`src/rtl/chess_pkg.sv`:
```
// Shared piece codes, controller states, the initial position and ownership helpers
// for the chess move controller.
package chess_pkg;

   localparam logic [3:0] P_EMPTY    = 4'd0;
   localparam logic [3:0] P_W_PAWN   = 4'd1;
   localparam logic [3:0] P_W_BISHOP = 4'd2;
   localparam logic [3:0] P_W_KNIGHT = 4'd3;
   localparam logic [3:0] P_W_ROOK   = 4'd4;
   localparam logic [3:0] P_W_QUEEN  = 4'd5;
   localparam logic [3:0] P_W_KING   = 4'd6;
   localparam logic [3:0] P_B_PAWN   = 4'd7;
   localparam logic [3:0] P_B_BISHOP = 4'd8;
   localparam logic [3:0] P_B_KNIGHT = 4'd9;
   localparam logic [3:0] P_B_ROOK   = 4'd10;
   localparam logic [3:0] P_B_QUEEN  = 4'd11;
   localparam logic [3:0] P_B_KING   = 4'd12;

   typedef enum logic [2:0] {
      S_IDLE,
      S_FETCH,
      S_PICKED,
      S_COMMIT,
      S_OVER
   } state_t;

   // Cell i = r*8+c; the most significant nibble is row 7, col 7.
   localparam logic [63:0][3:0] INIT_BOARD =
      256'hA98CB89A_77777777_00000000_00000000_00000000_00000000_11111111_43265234;

   function automatic logic is_white(input logic [3:0] code);
      return (code >= P_W_PAWN) && (code <= P_W_KING);
   endfunction

   function automatic logic is_black(input logic [3:0] code);
      return (code >= P_B_PAWN) && (code <= P_B_KING);
   endfunction

   function automatic logic is_own(input logic [3:0] code, input logic turn);
      return turn ? is_black(code) : is_white(code);
   endfunction

endpackage

```
`src/rtl/chess_move_controller.sv`:
```
// Owns the board, turns select/target clicks into committed moves using the
// legal-move mask returned by the combinational move generator.
module chess_move_controller
   import chess_pkg::*;
(
   input  logic          clk,
   input  logic          rst,
   input  logic          new_game,
   input  logic          click_valid,
   input  logic [5:0]    click_pos,
   output logic          click_ready,
   output logic [4:0]    sel_figure,
   output logic [5:0]    sel_pos,
   input  logic [63:0]   moves_mask,
   output logic [63:0]   highlight,
   output logic [255:0]  board_flat,
   output logic          turn,
   output logic          move_done,
   output logic [5:0]    move_from,
   output logic [5:0]    move_to,
   output logic [3:0]    captured,
   output logic          illegal,
   output logic          game_over
);

   state_t             r_state, w_state_nxt;
   logic [63:0][3:0]   r_board;
   logic [3:0]         r_sel_fig;
   logic [5:0]         r_sel_pos;
   logic [5:0]         r_tgt;
   logic [63:0]        r_highlight;
   logic               r_turn;
   logic               r_move_done;
   logic [5:0]         r_move_from;
   logic [5:0]         r_move_to;
   logic [3:0]         r_captured;
   logic               r_illegal;
   logic               r_game_over;

   logic               w_accept;
   logic [3:0]         w_click_code;
   logic               w_click_own;
   logic [3:0]         w_to_code;
   logic [3:0]         w_fig;
   logic               w_sel_load;
   logic               w_deselect;
   logic               w_tgt_load;
   logic               w_fetch;
   logic               w_commit;
   logic               w_illegal;

   assign click_ready  = (r_state == S_IDLE) || (r_state == S_PICKED) || (r_state == S_OVER);
   assign w_accept     = click_valid && click_ready;
   assign w_click_code = r_board[click_pos];
   assign w_click_own  = is_own(w_click_code, r_turn);
   assign w_to_code    = r_board[r_tgt];

   // Pawns reaching the far rank are promoted to a queen of their colour.
   always_comb begin
      w_fig = r_sel_fig;
      if (r_sel_fig == P_W_PAWN && r_tgt[5:3] == 3'd7)
         w_fig = P_W_QUEEN;
      else if (r_sel_fig == P_B_PAWN && r_tgt[5:3] == 3'd0)
         w_fig = P_B_QUEEN;
   end

   always_ff @(posedge clk or posedge rst) begin
      if (rst)
         r_state <= S_IDLE;
      else
         r_state <= w_state_nxt;
   end

   always_comb begin
      w_state_nxt = r_state;
      w_sel_load  = 1'b0;
      w_deselect  = 1'b0;
      w_tgt_load  = 1'b0;
      w_fetch     = 1'b0;
      w_commit    = 1'b0;
      w_illegal   = 1'b0;
      case (r_state)
         S_IDLE: begin
            if (w_accept) begin
               if (w_click_own) begin
                  w_sel_load  = 1'b1;
                  w_state_nxt = S_FETCH;
               end else begin
                  w_illegal = 1'b1;
               end
            end
         end
         S_FETCH: begin
            w_fetch     = 1'b1;
            w_state_nxt = S_PICKED;
         end
         S_PICKED: begin
            if (w_accept) begin
               if (click_pos == r_sel_pos) begin
                  w_deselect  = 1'b1;
                  w_state_nxt = S_IDLE;
               end else if (w_click_own) begin
                  w_sel_load  = 1'b1;
                  w_state_nxt = S_FETCH;
               end else if (r_highlight[click_pos]) begin
                  w_tgt_load  = 1'b1;
                  w_state_nxt = S_COMMIT;
               end else begin
                  w_illegal = 1'b1;
               end
            end
         end
         S_COMMIT: begin
            w_commit    = 1'b1;
            w_state_nxt = (w_to_code == P_W_KING || w_to_code == P_B_KING) ? S_OVER : S_IDLE;
         end
         S_OVER: ;
         default: w_state_nxt = S_IDLE;
      endcase
      // new_game overrides any click decision taken in the same cycle
      if (new_game)
         w_state_nxt = S_IDLE;
   end

   always_ff @(posedge clk or posedge rst) begin
      if (rst) begin
         r_board     <= INIT_BOARD;
         r_sel_fig   <= '0;
         r_sel_pos   <= '0;
         r_tgt       <= '0;
         r_highlight <= '0;
         r_turn      <= 1'b0;
         r_move_done <= 1'b0;
         r_move_from <= '0;
         r_move_to   <= '0;
         r_captured  <= '0;
         r_illegal   <= 1'b0;
         r_game_over <= 1'b0;
      end else if (new_game) begin
         r_board     <= INIT_BOARD;
         r_sel_fig   <= '0;
         r_sel_pos   <= '0;
         r_tgt       <= '0;
         r_highlight <= '0;
         r_turn      <= 1'b0;
         r_move_done <= 1'b0;
         r_move_from <= '0;
         r_move_to   <= '0;
         r_captured  <= '0;
         r_illegal   <= 1'b0;
         r_game_over <= 1'b0;
      end else begin
         r_illegal   <= w_illegal;
         r_move_done <= w_commit;
         if (w_sel_load) begin
            r_sel_pos <= click_pos;
            r_sel_fig <= w_click_code;
         end
         if (w_deselect) begin
            r_highlight <= '0;
            r_sel_fig   <= '0;
         end
         if (w_fetch)
            r_highlight <= moves_mask;
         if (w_tgt_load)
            r_tgt <= click_pos;
         if (w_commit) begin
            r_board[r_sel_pos] <= P_EMPTY;
            r_board[r_tgt]     <= w_fig;
            r_captured         <= w_to_code;
            r_move_from        <= r_sel_pos;
            r_move_to          <= r_tgt;
            r_turn             <= ~r_turn;
            r_highlight        <= '0;
            r_sel_fig          <= '0;
            if (w_to_code == P_W_KING || w_to_code == P_B_KING)
               r_game_over <= 1'b1;
         end
      end
   end

   assign sel_figure = {1'b0, r_sel_fig};
   assign sel_pos    = r_sel_pos;
   assign highlight  = r_highlight;
   assign board_flat = r_board;
   assign turn       = r_turn;
   assign move_done  = r_move_done;
   assign move_from  = r_move_from;
   assign move_to    = r_move_to;
   assign captured   = r_captured;
   assign illegal    = r_illegal;
   assign game_over  = r_game_over;

endmodule

```
`config.mk`:
```
export PLATFORM = asap7
export DESIGN_NAME = chess_move_controller
export DESIGN_NICKNAME = d
export VERILOG_FILES = /design/src/rtl/chess_pkg.sv /design/src/rtl/chess_move_controller.sv
export SDC_FILE = /design/constraint.sdc
export NUM_CORES = 1
export LEC_CHECK = 0
export BUFFER_PORTS_ARGS = -buffer_cell BUFx2_ASAP7_75t_R
export CAP_MARGIN = 40
export CORE_AREA = 1.2 1.2 29.6 29.8
export CORNER = BC
export CTS_BUF_LIST = BUFx16f_ASAP7_75t_R
export CTS_CLUSTER_SIZE = 8
export DETAILED_ROUTE_END_ITERATION = 10
export DIE_AREA = 0 0 30.8 31
export PLACE_DENSITY = 0.67
export SYNTH_ARGS = -nofsm -noshare
export SYNTH_HDL_FRONTEND = slang
export SYNTH_SLANG_ARGS = --single-unit
```
`constraint.sdc`:
```
# times in ps, capacitances in fF
create_clock -name clk -period 2020 [get_ports clk]
set_clock_uncertainty 5 [all_clocks]
set_input_delay 404 -clock clk [delete_from_list [all_inputs] [get_ports clk]]
set_output_delay 404 -clock clk [all_outputs]
set_load 0.5 [all_outputs]
```
`asap7_excerpts/config.mk`:
```
# From asap7/config.mk (excerpt)
# A value set with ?= is a default, which the design's own settings replace.
export DONT_USE_CELLS          = *x1p*_ASAP7* *xp*_ASAP7*
export DONT_USE_CELLS          += SDF* ICG*
export PLACE_DENSITY ?= 0.60
export MIN_ROUTING_LAYER       ?= M2
export MIN_CLK_ROUTING_LAYER   ?= M4
export MAX_ROUTING_LAYER       ?= M7
```
`asap7_excerpts/tech.lef`:
```
# From asap7/lef/asap7_tech_1x_201209.lef (excerpt)
LAYER M2
  TYPE ROUTING ;
  DIRECTION HORIZONTAL ;
  WIDTH 0.018 ;
  PITCH 0.045 0.036 ;
END M2
LAYER M3
  TYPE ROUTING ;
  DIRECTION VERTICAL ;
  PITCH 0.036 ;
  WIDTH 0.018 ;
END M3
LAYER M4
  TYPE ROUTING ;
  DIRECTION HORIZONTAL ;
  PITCH 0.048 ;
  WIDTH 0.024 ;
END M4
LAYER M5
  TYPE ROUTING ;
  DIRECTION VERTICAL ;
  PITCH 0.048 ;
  WIDTH 0.024 ;
END M5
LAYER M6
  TYPE ROUTING ;
  DIRECTION HORIZONTAL ;
  PITCH 0.064 ;
  WIDTH 0.032 ;
END M6
LAYER M7
  TYPE ROUTING ;
  DIRECTION VERTICAL ;
  PITCH 0.064 ;
  WIDTH 0.032 ;
  TYPE ROUTING ;
  DIRECTION VERTICAL ;
END M7
# From asap7/lef/asap7sc7p5t_28_R_1x_220121a.lef (excerpt)
SITE asap7sc7p5t
  CLASS CORE ;
  SIZE 0.054 BY 0.270 ;
END asap7sc7p5t
```
`asap7_excerpts/setRC.tcl`:
```
# From asap7/setRC.tcl (excerpt)
# kohm/um and fF/um, for estimates until the routed wires are extracted.
set_layer_rc -layer M2 -resistance 4.62311E-02 -capacitance 1.84542E-01
set_layer_rc -layer M3 -resistance 3.63251E-02 -capacitance 1.53955E-01
set_layer_rc -layer M4 -resistance 2.03083E-02 -capacitance 1.89434E-01
set_layer_rc -layer M5 -resistance 1.93005E-02 -capacitance 1.71593E-01
set_layer_rc -layer M6 -resistance 1.18619E-02 -capacitance 1.76146E-01
set_layer_rc -layer M7 -resistance 1.25311E-02 -capacitance 1.47030E-01
set_wire_rc -signal -resistance 3.23151E-02 -capacitance 1.73323E-01
set_wire_rc -clock -resistance 5.13971E-02 -capacitance 1.44549E-01
```
`asap7_excerpts/cells.lib`:
```
/* Parts of the Liberty data used for synthesis and timing (excerpt, values as in the source). It
   holds, for a selection of cell families, the type with the most instances after synthesis (run
   1). Some cells of the worst setup path after synthesis (run 1) are included. Some of that path's
   arcs have their delay table, in full. Where several tables fit an arc's edges, the slowest sets
   its delay; tables that set no delay on this path are left out. All files have the units and
   conditions of the first. Other cells, attributes and tables are omitted. */
/* asap7/lib/NLDM/asap7sc7p5t_AO_RVT_FF_nldm_211120.lib.gz */
library (asap7sc7p5t_AO_RVT_FF_nldm_211120) {
  delay_model : table_lookup;
  capacitive_load_unit (1,ff);
  leakage_power_unit : "1pW";
  time_unit : "1ps";
  voltage_unit : "1V";
  input_threshold_pct_fall : 50;
  input_threshold_pct_rise : 50;
  nom_temperature : 0;
  nom_voltage : 0.77;
  output_threshold_pct_fall : 50;
  output_threshold_pct_rise : 50;
  slew_lower_threshold_pct_fall : 10;
  slew_lower_threshold_pct_rise : 10;
  slew_upper_threshold_pct_fall : 90;
  slew_upper_threshold_pct_rise : 90;
  operating_conditions (PVT_0P77V_0C) {
    process : 1;
    temperature : 0;
    voltage : 0.77;
  }
  lu_table_template (delay_template_7x7_x1) {
    variable_1 : input_net_transition;
    variable_2 : total_output_net_capacitance;
  }
  cell (AO21x2_ASAP7_75t_R) {
    area : 0.10206;
    pin (Y) {
      direction : output;
      function : "(A1 * A2) + (B)";
      timing () {
        related_pin : "B";
        timing_sense : positive_unate;
        timing_type : combinational;
        when : "(!A1 * A2)";
        cell_fall (delay_template_7x7_x1) {
          index_1 ("5, 10, 20, 40, 80, 160, 320");
          index_2 ("1.44, 2.88, 5.76, 11.52, 23.04, 46.08, 92.16");
          values ( \
            "18.1785, 20.662, 24.7912, 32.0245, 45.6313, 72.3767, 125.708", \
            "19.3055, 21.7976, 25.9234, 33.1678, 46.769, 73.5159, 126.852", \
            "21.5549, 24.0298, 28.1465, 35.3374, 48.9402, 75.6825, 129.015", \
            "25.3365, 27.9075, 32.0717, 39.3803, 53.0092, 79.7705, 133.095", \
            "30.9682, 33.6506, 37.9979, 45.4387, 59.1884, 86.004, 139.345", \
            "39.6962, 42.5885, 47.068, 54.7201, 68.611, 95.5175, 148.943", \
            "52.7352, 55.9266, 61.0743, 69.0658, 83.0827, 109.917, 163.409" \
          );
        }
      }
    }
    pin (A1) {
      direction : input;
      capacitance : 0.619635;
    }
    pin (A2) {
      direction : input;
      capacitance : 0.635558;
    }
    pin (B) {
      direction : input;
      capacitance : 0.635811;
    }
  }
  cell (AO22x1_ASAP7_75t_R) {
    area : 0.13122;
    leakage_power () {
      value : 71.8776;
    }
    pin (Y) {
      direction : output;
      function : "(A1 * A2) + (B1 * B2)";
    }
    pin (A1) {
      direction : input;
      capacitance : 0.415121;
    }
    pin (A2) {
      direction : input;
      capacitance : 0.451093;
    }
    pin (B1) {
      direction : input;
      capacitance : 0.439486;
    }
    pin (B2) {
      direction : input;
      capacitance : 0.466129;
    }
  }
}
/* asap7/lib/NLDM/asap7sc7p5t_INVBUF_RVT_FF_nldm_220122.lib.gz */
library (asap7sc7p5t_INVBUF_RVT_FF_nldm_211120) {
  lu_table_template (delay_template_7x7_x1) {
    variable_1 : input_net_transition;
    variable_2 : total_output_net_capacitance;
  }
  cell (BUFx2_ASAP7_75t_R) {
    area : 0.0729;
    leakage_power () {
      value : 86.9786;
    }
    pin (Y) {
      direction : output;
      function : "A";
    }
    pin (A) {
      direction : input;
      capacitance : 0.577042;
    }
  }
  cell (BUFx6f_ASAP7_75t_R) {
    area : 0.1458;
    pin (Y) {
      direction : output;
      function : "A";
      timing () {
        related_pin : "A";
        timing_sense : positive_unate;
        timing_type : combinational;
        cell_rise (delay_template_7x7_x1) {
          index_1 ("5, 10, 20, 40, 80, 160, 320");
          index_2 ("2.88, 5.76, 11.52, 23.04, 46.08, 92.16, 184.32");
          values ( \
            "11.1796, 12.8783, 15.8158, 21.211, 31.6714, 52.4367, 93.878", \
            "12.7552, 14.4453, 17.3573, 22.7503, 33.1754, 54.0266, 95.4381", \
            "15.2904, 17.0001, 19.9247, 25.3504, 35.7968, 56.5456, 97.9057", \
            "18.7636, 20.5212, 23.5191, 28.9429, 39.4394, 60.216, 101.649", \
            "23.2679, 25.1298, 28.2278, 33.6601, 44.03, 64.9119, 106.453", \
            "28.7549, 30.8306, 34.1025, 39.6278, 50.11, 70.8639, 112.367", \
            "34.8474, 37.2272, 40.9109, 46.8083, 57.3144, 77.7961, 119.399" \
          );
        }
      }
    }
    pin (A) {
      direction : input;
      capacitance : 1.33316;
    }
  }
  cell (INVx1_ASAP7_75t_R) {
    area : 0.04374;
    leakage_power () {
      value : 32.6162;
    }
    pin (Y) {
      direction : output;
      function : "!A";
    }
    pin (A) {
      direction : input;
      capacitance : 0.683716;
    }
  }
}
/* asap7/lib/NLDM/asap7sc7p5t_SIMPLE_RVT_FF_nldm_211120.lib.gz */
library (asap7sc7p5t_SIMPLE_RVT_FF_nldm_250407) {
  lu_table_template (delay_template_7x7) {
    variable_1 : input_net_transition;
    variable_2 : total_output_net_capacitance;
  }
  cell (NAND2x1_ASAP7_75t_R) {
    area : 0.08748;
    pin (Y) {
      direction : output;
      function : "(!A) + (!B)";
      timing () {
        related_pin : "B";
        timing_sense : negative_unate;
        timing_type : combinational;
        cell_rise (delay_template_7x7) {
          index_1 ("5, 10, 20, 40, 80, 160, 320");
          index_2 ("0.72, 1.44, 2.88, 5.76, 11.52, 23.04, 46.08");
          values ( \
            "6.22961, 8.31209, 12.2772, 19.9626, 35.14, 65.3641, 125.764", \
            "7.80387, 9.91639, 13.8902, 21.6295, 36.8554, 67.1283, 127.512", \
            "10.0462, 12.84, 17.2648, 25.0184, 40.2995, 70.6058, 131.058", \
            "13.3297, 16.99, 22.7989, 31.8865, 47.2529, 77.6117, 138.115", \
            "18.2496, 23.0692, 30.6842, 42.7136, 61.0688, 91.7357, 152.261", \
            "25.8527, 32.0535, 42.1948, 58.0262, 82.2779, 119.461, 180.477", \
            "38.1517, 46.3585, 59.5284, 80.5217, 112.785, 161.697, 236.168" \
          );
        }
      }
    }
    pin (A) {
      direction : input;
      capacitance : 1.07898;
    }
    pin (B) {
      direction : input;
      capacitance : 1.08055;
    }
  }
}
/* asap7/lib/NLDM/asap7sc7p5t_SEQ_RVT_FF_nldm_220123.lib */
library (asap7sc7p5t_SEQ_RVT_FF_nldm_220123) {
  cell (DFFASRHQNx1_ASAP7_75t_R) {
    area : 0.37908;
    leakage_power () {
      value : 190.671;
    }
    pin (QN) {
      direction : output;
      function : "IQN";
    }
    pin (CLK) {
      direction : input;
      capacitance : 0.503152;
    }
    pin (D) {
      direction : input;
      capacitance : 0.623429;
    }
    pin (RESETN) {
      direction : input;
      capacitance : 0.802909;
    }
    pin (SETN) {
      direction : input;
      capacitance : 1.16446;
    }
    ff (IQN,IQNN) {
      clear : "!SETN";
      clocked_on : "CLK";
      next_state : "!D";
      preset : "!RESETN";
    }
  }
}
```
---- Word-level counts from Yosys, hierarchy flattened ----
Cells that the tools add are included.
storage, ports and cells
  logic and storage cells ................. 195
  flip-flop bits (word level) ............. 359
  output and inout bits ................... 352
  bits of input ports ..................... 74
operators by class
  equal/unequal tests ..................... 15
  reduce and logical (&&, ||, !) cells .... 20
  bitwise operators ....................... 3
  muxes and demuxes ....................... 72
  order comparisons ....................... 9
operators with widths
  kind                                                                   count
  256-bit two-way mux                                                    2
  256-bit AND                                                            1
  256-bit bitwise mux                                                    1
  64-bit two-way mux                                                     4
  256-bit NOT                                                            1
  4-bit binary-select mux with 6-bit select                              2
  4-bit demux with 6-bit select                                          2
  4-bit two-way mux                                                      12
  6-bit two-way mux                                                      8
  1-bit two-way mux                                                      29
  3-bit two-way mux                                                      8
  6-bit by 7-bit < comparator with 1-bit output, second input constant   3
  3-bit case mux with 5 select lines                                     1
  6-bit by 1-bit >= comparator with 1-bit output, second input constant  2
  3-bit != test, second input constant                                   3
  4-bit by 3-bit == test with 1-bit output, second input constant        2
  2-bit nonzero test                                                     4
  4-bit nonzero test                                                     2
  1-bit logical AND                                                      7
  1-bit binary-select mux with 6-bit select                              1
  3-bit by 2-bit == test with 1-bit output, second input constant        2
  3-bit == test, second input constant                                   2
  6-bit == test                                                          1
  3-bit logical NOT                                                      2
  14 further kinds                                                       17

---- Longest topological paths before layout ----
Gate-level depths: netlist (run 1).
  word-level depth ........................ 13
  mapped depth ............................ 15
  depth with buffers taken out ............ 11

---- Worst setup path before layout (run 1) ----
OpenSTA, ideal clock, no wires.
  path kind ............................... input-to-reg
  start ................................... input click_pos[0]
  end ..................................... register r_tgt[2]
  setup time .............................. 14.8 ps
  path slack .............................. 1320.5 ps
  buffers on the path ..................... 4
  stages on the path ...................... 14
  required time ........................... 2000.2 ps
  arrival ................................. 679.7 ps
  path through ............................ BUFx6f > BUFx6f > BUFx6f > NAND2x1 > OA211x2 > OR5x1 > AO33x2 > AO21x2 > AND2x2 > AO221x2 > AO21x1 > BUFx3 > NAND2x1 > OA211x2
between the ends
  longest elaborated chain between the ends .. 10
  elaborated cells between the ends (all ways) .. 18
  classes of those cells .................. 4 x order compare; 1 x eq/ne; 10 x mux; 3 x reduce/logical
ends and longest elaborated chain
  element                                                                 RTL line                          RTL
  start, declared                                                         chess_move_controller.sv:10       input logic [5:0] click_pos,
  4-bit binary-select mux with 6-bit select                               chess_move_controller.sv:54       assign w_click_code = r_board[click_pos];
  4-bit two-way mux (implied by the code)                                 chess_move_controller.sv:54
  4-bit by 1-bit >= comparator with 1-bit output (tied with other cells)  chess_pkg.sv:32                   return (code >= P_W_PAWN) && (code <= P_W_KING);
  1-bit logical AND, on equally long branches                             chess_pkg.sv:32, chess_pkg.sv:36
  1-bit two-way mux                                                       chess_pkg.sv:40                   return turn ? is_black(code) : is_white(code);
  1-bit two-way mux                                                       chess_move_controller.sv:102      end else if (w_click_own) begin
  1-bit two-way mux (*)                                                   chess_move_controller.sv:99       if (click_pos == r_sel_pos) begin
  1-bit two-way mux (*)                                                   chess_move_controller.sv:98       if (w_accept) begin
  1-bit two-way mux (*)                                                   chess_move_controller.sv:82       case (r_state)
  2-bit nonzero test (no source line) (*)                                 n/a
  end signal, assigned                                                    chess_move_controller.sv:166      r_tgt <= click_pos;
  end, declared                                                           chess_move_controller.sv:30       logic [5:0] r_tgt;
Every way passes the cells marked *; elsewhere a longest branch is shown, timed or not. The select of a mux whose other input is x is not followed.
A chain may end at the register's enable or synchronous reset.

---- Worst setup path after layout (run 1) ----
  start ................................... input click_pos[0]
  end ..................................... register r_sel_fig[2]
between the ends
  longest elaborated chain between the ends .. 10
  elaborated cells between the ends (all ways) .. 23
  classes of those cells .................. 4 x order compare; 1 x eq/ne; 15 x mux; 3 x reduce/logical
ends and longest elaborated chain
  element                                                                 RTL line                                                   RTL
  4-bit binary-select mux with 6-bit select                               chess_move_controller.sv:54
  4-bit two-way mux (implied by the code)                                 chess_move_controller.sv:54
  4-bit by 1-bit >= comparator with 1-bit output (tied with other cells)  chess_pkg.sv:32
  1-bit logical AND, on equally long branches                             chess_pkg.sv:32, chess_pkg.sv:36
  1-bit two-way mux                                                       chess_pkg.sv:40
  1-bit two-way mux                                                       chess_move_controller.sv:85, chess_move_controller.sv:102
  1-bit two-way mux                                                       chess_move_controller.sv:99
  1-bit two-way mux                                                       chess_move_controller.sv:98
  1-bit case mux with 2 select lines                                      chess_move_controller.sv:82
  4-bit nonzero test (no source line)                                     n/a
  end signal, assigned                                                    chess_move_controller.sv:157                               r_sel_fig <= w_click_code;
  end, declared                                                           chess_move_controller.sv:28                                logic [3:0] r_sel_fig;
Several ways; a longest one is shown, not always the timed one. The select of a mux whose other input is x is not followed.

---- Cells and area after synthesis (run 1), for the excerpt's cell types ----
cells by type
  cell              count  area (µm²)
  INVx1             401    17.540
  DFFASRHQNx1       359    136.090
  AO22x1            247    32.411
  BUFx2             187    13.632
  NAND2x1           161    14.084
  BUFx6f            7      1.021
  AO21x2            1      0.102
  other types (31)  979    104.349
  total             2342   319.229

---- Cell delays on the worst setup path before layout (run 1) ----
OpenSTA, ideal clock, no wires.
start of the path
  path kind ............................... input-to-reg
  arrival at the input port ............... 404.0 ps
arcs
  cell     timing arc  edges         input transition (ps)  fanout  output load (fF)  arc delay (ps)  arrival at the output (ps)
  BUFx6f   A -> Y      rise -> rise  0.0                    5       5.26              11.0            415.0
  BUFx6f   A -> Y      rise -> rise  8.6                    10      7.75              15.0            430.0
  BUFx6f   A -> Y      rise -> rise  11.1                   10      9.03              16.4            446.4
  NAND2x1  B -> Y      rise -> fall  12.4                   1       0.44              5.8             452.2
  OA211x2  C -> Y      fall -> fall  6.8                    1       0.56              25.9            478.1
  OR5x1    E -> Y      fall -> fall  9.0                    1       0.51              31.3            509.4
  AO33x2   A3 -> Y     fall -> fall  10.3                   1       0.64              30.1            539.5
  AO21x2   B -> Y      fall -> fall  9.2                    5       3.88              23.1            562.5
  AND2x2   A -> Y      fall -> fall  14.0                   1       0.57              16.5            579.0
  AO221x2  B1 -> Y     fall -> fall  5.3                    5       3.96              28.4            607.4
  AO21x1   A2 -> Y     fall -> fall  16.8                   3       2.85              22.6            629.9
  BUFx3    A -> Y      fall -> fall  17.2                   10      7.74              22.0            651.9
  NAND2x1  B -> Y      fall -> rise  16.1                   1       0.44              8.2             660.1
  OA211x2  B -> Y      rise -> rise  11.2                   1       0.62              19.6            679.7
at the end point
  arrival ................................. 679.7 ps
  required time ........................... 2000.2 ps
  path slack .............................. 1320.5 ps

==> flow_summary_export.csv, run 1 <==
group,metric,value,unit
outcome,status,"finished, final reports clean",
min_path,hold_path_depth,1,
floorplan,rows,105,
critical_path,r2r_setup_slack,1560,ps
clock_tree,clkSlewWorstSetupHoldPaths,8,ps
sta,period_minus_slack,881,ps
logic_synthesis,yosysMostFrequentCell,"INVx1",
final_layout,drive_above_1_share,0.270,
sta,finalCritPeriodShare,0.436,
floorplan,die_area,955,µm²
detailed_routing,drt_first_pass_iters,6,
clock_tree,cts_buffer_depth,3,
detailed_routing,wire_per_inst,3.70,µm
sta,clock.fmax,1140,MHz
clock_tree,ctsHoldBuffers,0,
clock_tree,cts_max_level,2,
min_path,hold_path_end,"board_flat[32]$_DFFE_PP1P_",
critical_path,endpoint_kind,"register",
logic_synthesis,synth-seq-cells,359,
floorplan,die_w,30.8,µm
clock_tree,clock_latency,69,ps
logic_synthesis,synth_cell_types,38,
critical_path,critPathKind,"in -> reg",
power,clockPowerShare,0.495,
place,dp_hpwl,8690,µm
power,p_comb_frac,0.230,
sta,maxSlewViolCount,0,
logic_synthesis,synth_area_per_cell,0.136,µm²
critical_path,path_max_fanout,85,
grt,grt_pass1_vias,24795,
detailed_routing,wirelength,12100,µm
clock_tree,cts-root-buf,"BUFx16f",
sta,slew_headroom,0.0137,
critical_path,crit_arrival,928,ps
sta,finalHoldViolCount,0,
power,leakagePower,202,nW
detailed_routing,wl_m2,3590,µm
run,maxCapViolCount,0,
floorplan,die_h,31,µm
floorplan,initial_core_util,0.397,
detailed_routing,postRouteAntennaNets,0,
logic_synthesis,seq_area_frac_synth,0.426,
logic_synthesis,syn_inst,2342,
critical_path,reg2reg_depth,11,
detailed_routing,via_per_inst,8.90,
sta,finalSetupTns,0,ps
place,port_buffers,424,
logic_synthesis,yosys.area.top_type,"DFFASRHQNx1",
grt,grt_pass1_wl,16900,µm
logic_synthesis,synth_common_cells,"401 x INVx1, 359 x DFFASRHQNx1, 247 x AO22x1",
final_layout,fillers,4079,
logic_synthesis,synth-async-reset-ratio,1.00,
logic_synthesis,synth_area,319,µm²
grt,grt_overflow_total,0,
clock_tree,cts_made_buffers,50,
detailed_routing,drc,0,
power,p_switching,0.000238,W
critical_path,cp_data_required_time,2068,ps
logic_synthesis,dominantRegCellSynth,"DFFASRHQNx1",
logic_synthesis,synth_top_area_frac,0.426,
min_path,min_from,"board_flat[32]$_DFFE_PP1P_",
critical_path,start_kind,"input port",
logic_synthesis,yosys-top-cells-area,"DFFASRHQNx1 43%, AO22x1 10%, INVx1 5.5%, AO32x1 5.3%, AO21x1 4.9%",
floorplan,core-area,804,µm²
logic_synthesis,ys_warn_count,1,
sta,setup_viol,0,
final_layout,final_nets,3076,
place,gp_congestion,0.633,
grt,grt_max_degree,86,
detailed_routing,wl_m4,2170,µm
detailed_routing,num_vias,29082,
sta,worst_hold_slack,33.4,ps
grt,track_usage,0.146,
detailed_routing,drt_iter0_markers,1124,
power,p_per_area,1910,nW/µm²
sta,worst_pin_slew,316,ps
detailed_routing,wl_m3,5700,µm
clock_tree,cts.sinks,359,
power,vdd_drop_max,0.00111,V
critical_path,r2r-start,"r_tgt[0]$_DFFE_PP0P_",
power,p_seq_frac,0.275,
power,internal_power,0.000488,W
min_path,min_path_type,"reg -> reg",
clock_tree,cts_tree,"done",
critical_path,worst_r2r_endpoint,"r_state[2]$_DFFE_PP0P_",
clock_tree,cts-resized-gates,0,
final_layout,diodes,0,
sta,rsz0062_at_grt,"no",
power,switching_share,0.327,
power,p_total,0.000726,W
clock_tree,cts_setup_buffers,0,
final_layout,areaGrowthSynthToFinish,19.2,%
floorplan,num_io_pins,426,
-- metrics by stage --
| step | setup WS (ps) | cell area [µm²] | instances | util |
|---|---|---|---|---|
| 2_1_floorplan | 619 | 335 | 2700 | - |
| 3_3_place_gp | 1128 | 360 | 3200 | 0.447 |
| 3_5_place_dp | 1113 | 363 | 3212 | 0.452 |
| 4_1_cts | 1176 | 380 | 3266 | 0.473 |
| 5_1_grt | 1145 | 380 | 3267 | 0.473 |
| 6_report | 1139 | 380 | 3267 | 0.473 |
-- cell type report --
cell class | count | area [µm²] | share of cell area
clock buffer | 53 | 17.0 | 0.0447
clock inverter | 1 | 0.0437 | 0.000115
inverter | 403 | 17.7 | 0.0465
multi-input combinational | 1372 | 150 | 0.394
sequential | 359 | 136 | 0.358
tap | 263 | 7.67 | 0.0202
tie | 360 | 15.7 | 0.0414
timing repair buffer | 456 | 36.5 | 0.0959
-- logic make-up (layout without fill, tap and decap cells) --
kind of cell    Yosys count  in the layout  share of synthesized area
simple gates            462            462                      0.130
buf+inv                 609            913                      0.105
compound gates          902            902                      0.335
other cells               2            360                   0.000274
xor+xnor                  8              8                    0.00402
flops                   359            359                      0.426
-- power by group through the flow --
stage	Combinational (W)	Clock (W)	Sequential, W
5_1_grt	0.000172	0.000370	0.000200
6_report	0.000167	0.000360	0.000200
4_1_cts	0.000163	0.000359	0.000199
3_3_place_gp	0.000159	0	0.000202
3_5_place_dp	0.000163	0	0.000202
2_1_floorplan	0.000129	0	0.000197
-- sequential cells by signal, summed over array words and instances (netlist names), 3 cells and up --
register	count
move_from	6
r_tgt	6
board_flat	256
r_sel_fig	4
highlight	64
captured	4
sel_pos	6
move_to	6
r_state	3
-- placed cells by master (no fill, tap or decap), types with 44 or more instances in the layout --
master,synthesis,final
AND2x2,87,87
AO21x1,179,179
AO22x1,247,247
AO32x1,144,144
BUFx16f,0,62
BUFx2,187,423
DFFASRHQNx1,359,359
INVx1,401,401
NAND2x1,161,161
NOR2x1,52,51
OA211x2,125,125
OA21x2,46,46
OAI22x1,45,45
OR3x1,51,51
OR4x1,44,44
TIEHIx1,1,359
-- critical path: stages --
cell	delay, ps
BUFx5	26
INVx2	89
BUFx16f	33
NAND2x1	9
OA211x2	28
OR5x1	35
AO33x2	32
AO21x2	24
OAI21x1	10
AO221x2	31
AND3x1	58
NOR2x1	29
AO32x1	30
-- per-layer routing --
metal  vias up  part of all wire  GRT usage
M1        9359                 -          -
M2       15925              0.30      0.308
M3        3324              0.47      0.290
M4         470              0.18     0.0724
M5           4             0.050     0.0445
M6           0           0.00033          0
M7           -                 0          0
-- how the worst max path moves through the flow --
stage	slack, ps	to	cells after the start	from
floorplan	619	board_flat[12]$_DFFE_PP1P_	1	rst
global placement	1128	r_sel_fig[3]$_DFFE_PP0P_	11	click_pos[0]
detailed placement	1113	r_sel_fig[0]$_DFFE_PP0P_	11	click_pos[0]
CTS	1176	r_sel_fig[0]$_DFFE_PP0P_	11	click_pos[0]
global route	1145	r_sel_fig[2]$_DFFE_PP0P_	13	click_pos[0]
finish	1139	r_sel_fig[2]$_DFFE_PP0P_	13	click_pos[0]
Note: power is estimated with default switching activity, not from simulation.
==> inputs of run 2 (changes only) <==
==> constraint.sdc (replaced) <==
# times in ps, capacitances in fF
create_clock -name clk -period 832 [get_ports clk]
set_clock_uncertainty 5 [all_clocks]
set_input_delay 166.4 -clock clk [delete_from_list [all_inputs] [get_ports clk]]
set_output_delay 166.4 -clock clk [all_outputs]
set_load 0.5 [all_outputs]
==> flow_summary_export.csv, run 2 (synthesized netlist as in run 1, its figures left out) <==
group,metric,value,unit
outcome,status,"finished, violations left",
outcome,violations,"max-slew violations",
detailed_routing,wl_m2,3520,µm
grt,grt_use_m2,0.306,
critical_path,endpoint_kind,"register",
detailed_routing,wl_m4,2160,µm
critical_path,r2r_setup_slack,376,ps
place,port_buffers,424,
critical_path,crit_arrival,712,ps
critical_path,critical_path.max_stage_delay,77,ps
clock_tree,ctsHoldBuffers,0,
final_layout,drive_above_1_share,0.269,
sta,clock.fmax,1510,MHz
clock_tree,cts-root-buf,"BUFx16f",
power,leakagePower,201,nW
critical_path,path_buf_inv,2,
grt,grt_max_degree,110,
sta,worst_pin_slew,395,ps
detailed_routing,drt_iter0_markers,927,
floorplan,rows,105,
grt,grt_pass1_vias,25081,
place,gp_congestion,0.637,
floorplan,core-area,804,µm²
critical_path,cp_slowest_cell,"OA211x2",
final_layout,final_nets,3074,
detailed_routing,wire_per_inst,3.70,µm
sta,rsz0062_at_grt,"no",
critical_path,crit_chain,"BUFx5 -> BUFx6f -> OA211x2 -> OA33x2 -> AND3x1 -> AOI21x1 -> NAND2x1 -> OAI21x1 -> AO221x2 -> AND3x1 -> NOR2x1 -> AO32x1",
grt,top_usage_layer,"M2",
clock_tree,cts-resized-gates,0,
clock_tree,cts_max_level,2,
detailed_routing,num_vias,29347,
sta,finalSetupTns,0,ps
critical_path,critPathKind,"in -> reg",
final_layout,areaGrowthSynthToFinish,19.0,%
critical_path,r2r-start,"r_tgt[1]$_DFFE_PP0P_",
detailed_routing,wirelength,12100,µm
floorplan,die_w,30.8,µm
critical_path,path_max_fanout,109,
grt,grt_use_m4,0.0664,
final_layout,fillers,4049,
critical_path,cp_data_required_time,881,ps
final_layout,diodes,0,
sta,finalCritPeriodShare,0.797,
run,maxCapViolCount,0,
detailed_routing,via_per_inst,8.99,
final_layout,layout_common_cells,"423 x BUFx2, 401 x INVx1, 359 x DFFASRHQNx1, 359 x TIEHIx1, 247 x AO22x1",
grt,track_usage,0.145,
floorplan,die_area,955,µm²
critical_path,start_kind,"input port",
detailed_routing,drt_first_pass_iters,4,
grt,grtUsagem3,0.297,
critical_path,cp_top_family,"compound AO/OA/AOI/OAI gates",
floorplan,num_io_pins,426,
grt,grt_overflow_total,0,
place,dp_hpwl,8670,µm
power,vdd_drop_max,0.00268,V
min_path,hold_path_depth,1,
floorplan,die_h,31,µm
clock_tree,cts.sinks,359,
clock_tree,clock_latency,66,ps
clock_tree,clkSlewWorstSetupHoldPaths,8,ps
critical_path,crit_cells,12,
critical_path,cp-endpoint,"r_sel_fig[0]$_DFFE_PP0P_",
power,p_per_area,4640,nW/µm²
final_layout,utilization,0.472,
final_layout,largest_reg_flops,256,
critical_path,startpoint,"click_pos[0]",
critical_path,crit_top_cell,"AND3x1",
sta,setup_viol,0,
sta,period_minus_slack,663,ps
grt,grt_pass1_wl,16900,µm
clock_tree,cts_tree,"done",
sta,slew_headroom,-0.235,
detailed_routing,drc,0,
detailed_routing,wl_m3,5790,µm
sta,maxSlewViolCount,63,
clock_tree,cts_made_buffers,50,
floorplan,initial_core_util,0.397,
detailed_routing,postRouteAntennaNets,0,
sta,finalHoldViolCount,0,
critical_path,worst_r2r_endpoint,"game_over$_DFFE_PP0P_",
min_path,min_path_type,"reg -> reg",
clock_tree,cts_setup_buffers,0,
clock_tree,cts_buffer_depth,3,
final_layout,final_common_cell,"BUFx2",
critical_path,reg2reg_depth,11,
-- run 2: changes by cell type in the layout (fill, tap and decap cells not counted) --
| cell | delta |
|---|---|
| BUFx10 | +1 |
| INVx3 | -1 |
| BUFx12 | -2 |
| BUFx12f | +3 |
| BUFx16f | -5 |
| BUFx3 | -3 |
| BUFx6f | +4 |
| INVx6 | +1 |
-- run 2: layer usage --
layer / share of wire / up-vias
M5: 0.049 / 12
M7: 0.000083 / -
M6: 0.00083 / 2
M1: - / 9355
M3: 0.48 / 3485
M4: 0.18 / 508
M2: 0.29 / 15985
-- run 2: where the power goes --
group / total (W) / internal (W) / switching [W]
clock network: 0.000872 / 0.000575 / 0.000296
registers: 0.000485 / 0.000454 / 0.0000316
logic: 0.000405 / 0.000156 / 0.000248
total: 0.00176 / 0.00119 / 0.000576
-- run 2: worst min path at each step --
stage                                      from                           to  slack, ps
floorplan               captured[2]$_DFFE_PP0P_      captured[2]$_DFFE_PP0P_         32
CTS                 board_flat[252]$_DFFE_PP0P_  board_flat[252]$_DFFE_PP0P_         34
global placement     board_flat[32]$_DFFE_PP1P_   board_flat[32]$_DFFE_PP1P_         33
global route        board_flat[252]$_DFFE_PP0P_  board_flat[252]$_DFFE_PP0P_         35
detailed placement   board_flat[16]$_DFFE_PP0P_   board_flat[16]$_DFFE_PP0P_         34
finish                    game_over$_DFFE_PP0P_        game_over$_DFFE_PP0P_         34
-- run 2: through the flow --
stage          hold slack [ps]  worst slack [ps]  std cells  cell area (µm²)  total power, W
2_1_floorplan             31.9               159       2700              335        0.000790
3_3_place_gp              33.1               191       3200              360        0.000874
3_5_place_dp              33.7               179       3208              362        0.000883
4_1_cts                   34.0               242       3262              379         0.00175
5_1_grt                   34.9               217       3265              380         0.00180
6_report                  33.7               169       3265              380         0.00176
-- run 2: worst register-to-register path: stages, from the launching register on --
cell and delay, ps:
DFFASRHQNx1 63, INVx1 32, AND3x1 66, BUFx3 50
AO22x1 63, OR4x1 25, AO22x1 25, AO221x1 32
NOR2x1 12, XNOR2x2 26, OR3x1 31, OAI21x1 10
-- run 2: area by class of cell --
| cell class | instances | area (µm²) | area share |
|---|---|---|---|
| Clock buffer | 53 | 17.0 | 0.0448 |
| Clock inverter | 1 | 0.0437 | 0.000115 |
| Inverter | 403 | 17.7 | 0.0467 |
| Multi-Input combinational cell | 1372 | 150 | 0.394 |
| Sequential cell | 359 | 136 | 0.358 |
| Tap cell | 263 | 7.67 | 0.0202 |
| Tie cell | 360 | 15.7 | 0.0415 |
| Timing Repair Buffer | 454 | 35.7 | 0.0941 |
==> inputs of run 3 (changes only) <==
--- a/config.mk
+++ b/config.mk
@@ -5,15 +5,16 @@
 export SDC_FILE = /design/constraint.sdc
 export NUM_CORES = 1
 export LEC_CHECK = 0
+export ABC_AREA = 1
 export BUFFER_PORTS_ARGS = -buffer_cell BUFx2_ASAP7_75t_R
 export CAP_MARGIN = 40
-export CORE_AREA = 1.2 1.2 29.6 29.8
+export CORE_AREA = 1.2 1.2 31.1 31.3
 export CORNER = BC
 export CTS_BUF_LIST = BUFx16f_ASAP7_75t_R
 export CTS_CLUSTER_SIZE = 8
 export DETAILED_ROUTE_END_ITERATION = 10
-export DIE_AREA = 0 0 30.8 31
-export PLACE_DENSITY = 0.67
+export DIE_AREA = 0 0 32.3 32.5
+export PLACE_DENSITY = 0.69
 export SYNTH_ARGS = -nofsm -noshare
 export SYNTH_HDL_FRONTEND = slang
 export SYNTH_SLANG_ARGS = --single-unit
==> constraint.sdc (replaced) <==
# times in ps, capacitances in fF
create_clock -name clk -period 605 [get_ports clk]
set_clock_uncertainty 5 [all_clocks]
set_input_delay 121 -clock clk [delete_from_list [all_inputs] [get_ports clk]]
set_output_delay 121 -clock clk [all_outputs]
set_load 0.5 [all_outputs]
==> flow_summary_export.csv, run 3 <==
group,metric,value,unit
outcome,status,"finished, violations left",
outcome,violations,"max-slew violations",
floorplan,die_h,32.5,µm
place,dp_hpwl,9430,µm
power,internal_power,0.00154,W
clock_tree,cts-root-buf,"BUFx16f",
final_layout,layout_common_cells,"450 x INVx1, 422 x BUFx2, 359 x DFFASRHQNx1, 359 x TIEHIx1, 261 x AO32x1",
place,gp_congestion,0.643,
critical_path,endpoint_kind,"register",
power,p_total,0.00233,W
detailed_routing,num_vias,31810,
logic_synthesis,synth_area,354,µm²
sta,period_minus_slack,492,ps
detailed_routing,wl_m4,2630,µm
logic_synthesis,yosys.area.top_type,"DFFASRHQNx1",
detailed_routing,wire_per_inst,3.60,µm
critical_path,cp_slowest_cell,"INVx4",
grt,grt_max_degree,158,
clock_tree,cts_buffer_depth,3,
power,p_seq_frac,0.273,
final_layout,largest_reg_flops,256,
logic_synthesis,synth_area_per_cell,0.132,µm²
power,p_per_area,5620,nW/µm²
grt,grt_pass1_vias,26667,
sta,rsz0062_at_grt,"no",
detailed_routing,wirelength,13100,µm
final_layout,layout.cells.non_filler,3630,
place,port_buffers,424,
clock_tree,cts.sinks,359,
final_layout,final_nets,3426,
sta,finalCritPeriodShare,0.813,
place,post-place-ws,89.4,ps
critical_path,crit_chain,"BUFx6f -> INVx4 -> BUFx3 -> OAI21x1 -> OAI21x1 -> NOR2x1 -> INVx1 -> AOI21x1 -> OAI21x1 -> AOI21x1 -> NOR2x1 -> NOR2x1 -> AOI21x1 -> NOR2x2 -> OAI21x1 -> INVx5 -> NAND2x1 -> OAI21x1",
logic_synthesis,yosysMostFrequentCell,"INVx1",
critical_path,crit_arrival,539,ps
grt,grt_pass1_wl,18200,µm
sta,clock.fmax,2030,MHz
power,p_comb_frac,0.214,
power,vdd_drop_max,0.00473,V
final_layout,fillers,4645,
floorplan,rows,110,
detailed_routing,postRouteAntennaNets,0,
sta,finalHoldViolCount,0,
final_layout,diodes,0,
detailed_routing,wl_m2,3840,µm
detailed_routing,via_per_inst,8.76,
floorplan,die_area,1050,µm²
final_layout,final_common_cell,"INVx1",
clock_tree,clock_latency,66,ps
clock_tree,cts_setup_buffers,0,
clock_tree,cts_tree,"done",
sta,maxSlewViolCount,27,
logic_synthesis,dominantRegCellSynth,"DFFASRHQNx1",
min_path,min_path_type,"reg -> reg",
sta,setup_ws,113,ps
power,clockPowerShare,0.513,
logic_synthesis,syn_inst,2680,
floorplan,core-area,885,µm²
logic_synthesis,yosys-top-cells-area,"DFFASRHQNx1 38%, AO32x1 8.6%, OAI21x1 8.3%, INVx1 5.6%, NOR2x1 5.3%",
sta,finalSetupTns,0,ps
critical_path,critPathKind,"in -> reg",
power,switching_share,0.336,
clock_tree,cts_max_level,2,
grt,grt_overflow_total,0,
floorplan,num_io_pins,426,
detailed_routing,wl_m3,6040,µm
critical_path,cp_data_required_time,652,ps
clock_tree,clkSlewWorstSetupHoldPaths,8,ps
logic_synthesis,synth-async-reset-ratio,1.00,
logic_synthesis,synth_cell_types,42,
logic_synthesis,ys_warn_count,1,
final_layout,areaGrowthSynthToFinish,17.1,%
detailed_routing,drc,0,
floorplan,die_w,32.3,µm
detailed_routing,drt_iter0_markers,912,
power,p_switching,0.000783,W
sta,setup_viol,0,
run,maxCapViolCount,0,
critical_path,crit_top_cell,"OAI21x1",
clock_tree,cts-resized-gates,0,
critical_path,path_max_fanout,50,
logic_synthesis,synth-seq-cells,359,
logic_synthesis,seq_area_frac_synth,0.385,
sta,slew_headroom,-0.0343,
critical_path,critical_path.max_stage_delay,59,ps
grt,track_usage,0.143,
logic_synthesis,synth_common_cells,"452 x INVx1, 359 x DFFASRHQNx1, 261 x AO32x1",
final_layout,drive_above_1_share,0.206,
sta,worst_pin_slew,331,ps
critical_path,start_kind,"input port",
clock_tree,ctsHoldBuffers,0,
place,placed_cells,3575,
power,leakagePower,212,nW
floorplan,initial_core_util,0.399,
clock_tree,cts_made_buffers,50,
logic_synthesis,synth_top_area_frac,0.385,
detailed_routing,drt_first_pass_iters,5,
run 3: cell types whose count changed after synthesis, sizes merged, moves of 51 or more:
cell,change
AOI21,+100
AO32,+117
OAI21,+222
AO22,-173
OR3,-51
OA211,-115
INV,+54
NOR2,+165
run 3: metrics by stage:
step	instance area, µm²	utilization	hold slack [ps]
after floorplan	369	-	31.9
after global placement	395	0.446	33.5
after detailed placement	396	0.448	33.3
after CTS	414	0.467	33.9
after global routing	414	0.468	35.5
final	414	0.468	34.2
run 3: area by class of cell:
class | count | area, µm² | area share
Clock inverter | 3 | 0.802 | 0.00194
Clock buffer | 51 | 16.4 | 0.0395
Tap cell | 276 | 8.05 | 0.0194
Sequential cell | 359 | 136 | 0.329
Inverter | 457 | 20.3 | 0.0490
Multi-Input combinational cell | 1643 | 178 | 0.431
Timing Repair Buffer | 481 | 38.2 | 0.0923
Tie cell | 360 | 15.7 | 0.0380
run 3: critical path, delay by kind of cell:
kind,cells,cell delay [ps]
AO/OA/AOI/OAI,8,117
AND/OR/NAND/NOR,5,79
buffers and inverters,5,151
run 3: cells by family after synthesis:
family,synth area share
AO/OA/AOI/OAI,0.340
XOR/XNOR,0.00227
buffers and inverters,0.110
flip-flops,0.385
other,0.000247
AND/OR/NAND/NOR,0.163
run 3: worst paths after layout:
| kind | startpoint | to | slack, ps | depth (start not counted) |
|---|---|---|---|---|
| worst max register to register | r_state[1]$_DFFE_PP0P_ | board_flat[161]$_DFFE_PP0P_ | 176 | 7 |
| worst max-delay path | click_pos[0] | sel_pos[2]$_DFFE_PP0P_ | 113 | 18 |
| max in group asynchronous | rst | board_flat[197]$_DFFE_PP1P_ | 313 | 4 |
| min in group asynchronous | rst | highlight[12]$_DFFE_PP0P_ | 66 | 2 |
| worst min-delay path | captured[2]$_DFFE_PP0P_ | captured[2]$_DFFE_PP0P_ | 34 | 1 |
| worst min register to register | captured[2]$_DFFE_PP0P_ | captured[2]$_DFFE_PP0P_ | 34 | 1 |
run 3: power groups by stage:
| stage | sequential (W) | clock (W) | combinational (W) |
|---|---|---|---|
| 2_1_floorplan | 0.000637 | 0 | 0.000389 |
| 3_3_place_gp | 0.000644 | 0 | 0.000483 |
| 3_5_place_dp | 0.000644 | 0 | 0.000485 |
| 4_1_cts | 0.000635 | 0.00119 | 0.000486 |
| 5_1_grt | 0.000637 | 0.00123 | 0.000515 |
| 6_report | 0.000635 | 0.00120 | 0.000498 |
run 3: per-layer routing:
layer	vias up	part of all wire	track usage
M3	3768	0.46	0.276
M2	17239	0.29	0.317
M1	10315	-	-
M6	0	0.0012	0
M4	468	0.20	0.0794
M5	20	0.041	0.0348
M7	-	0	0
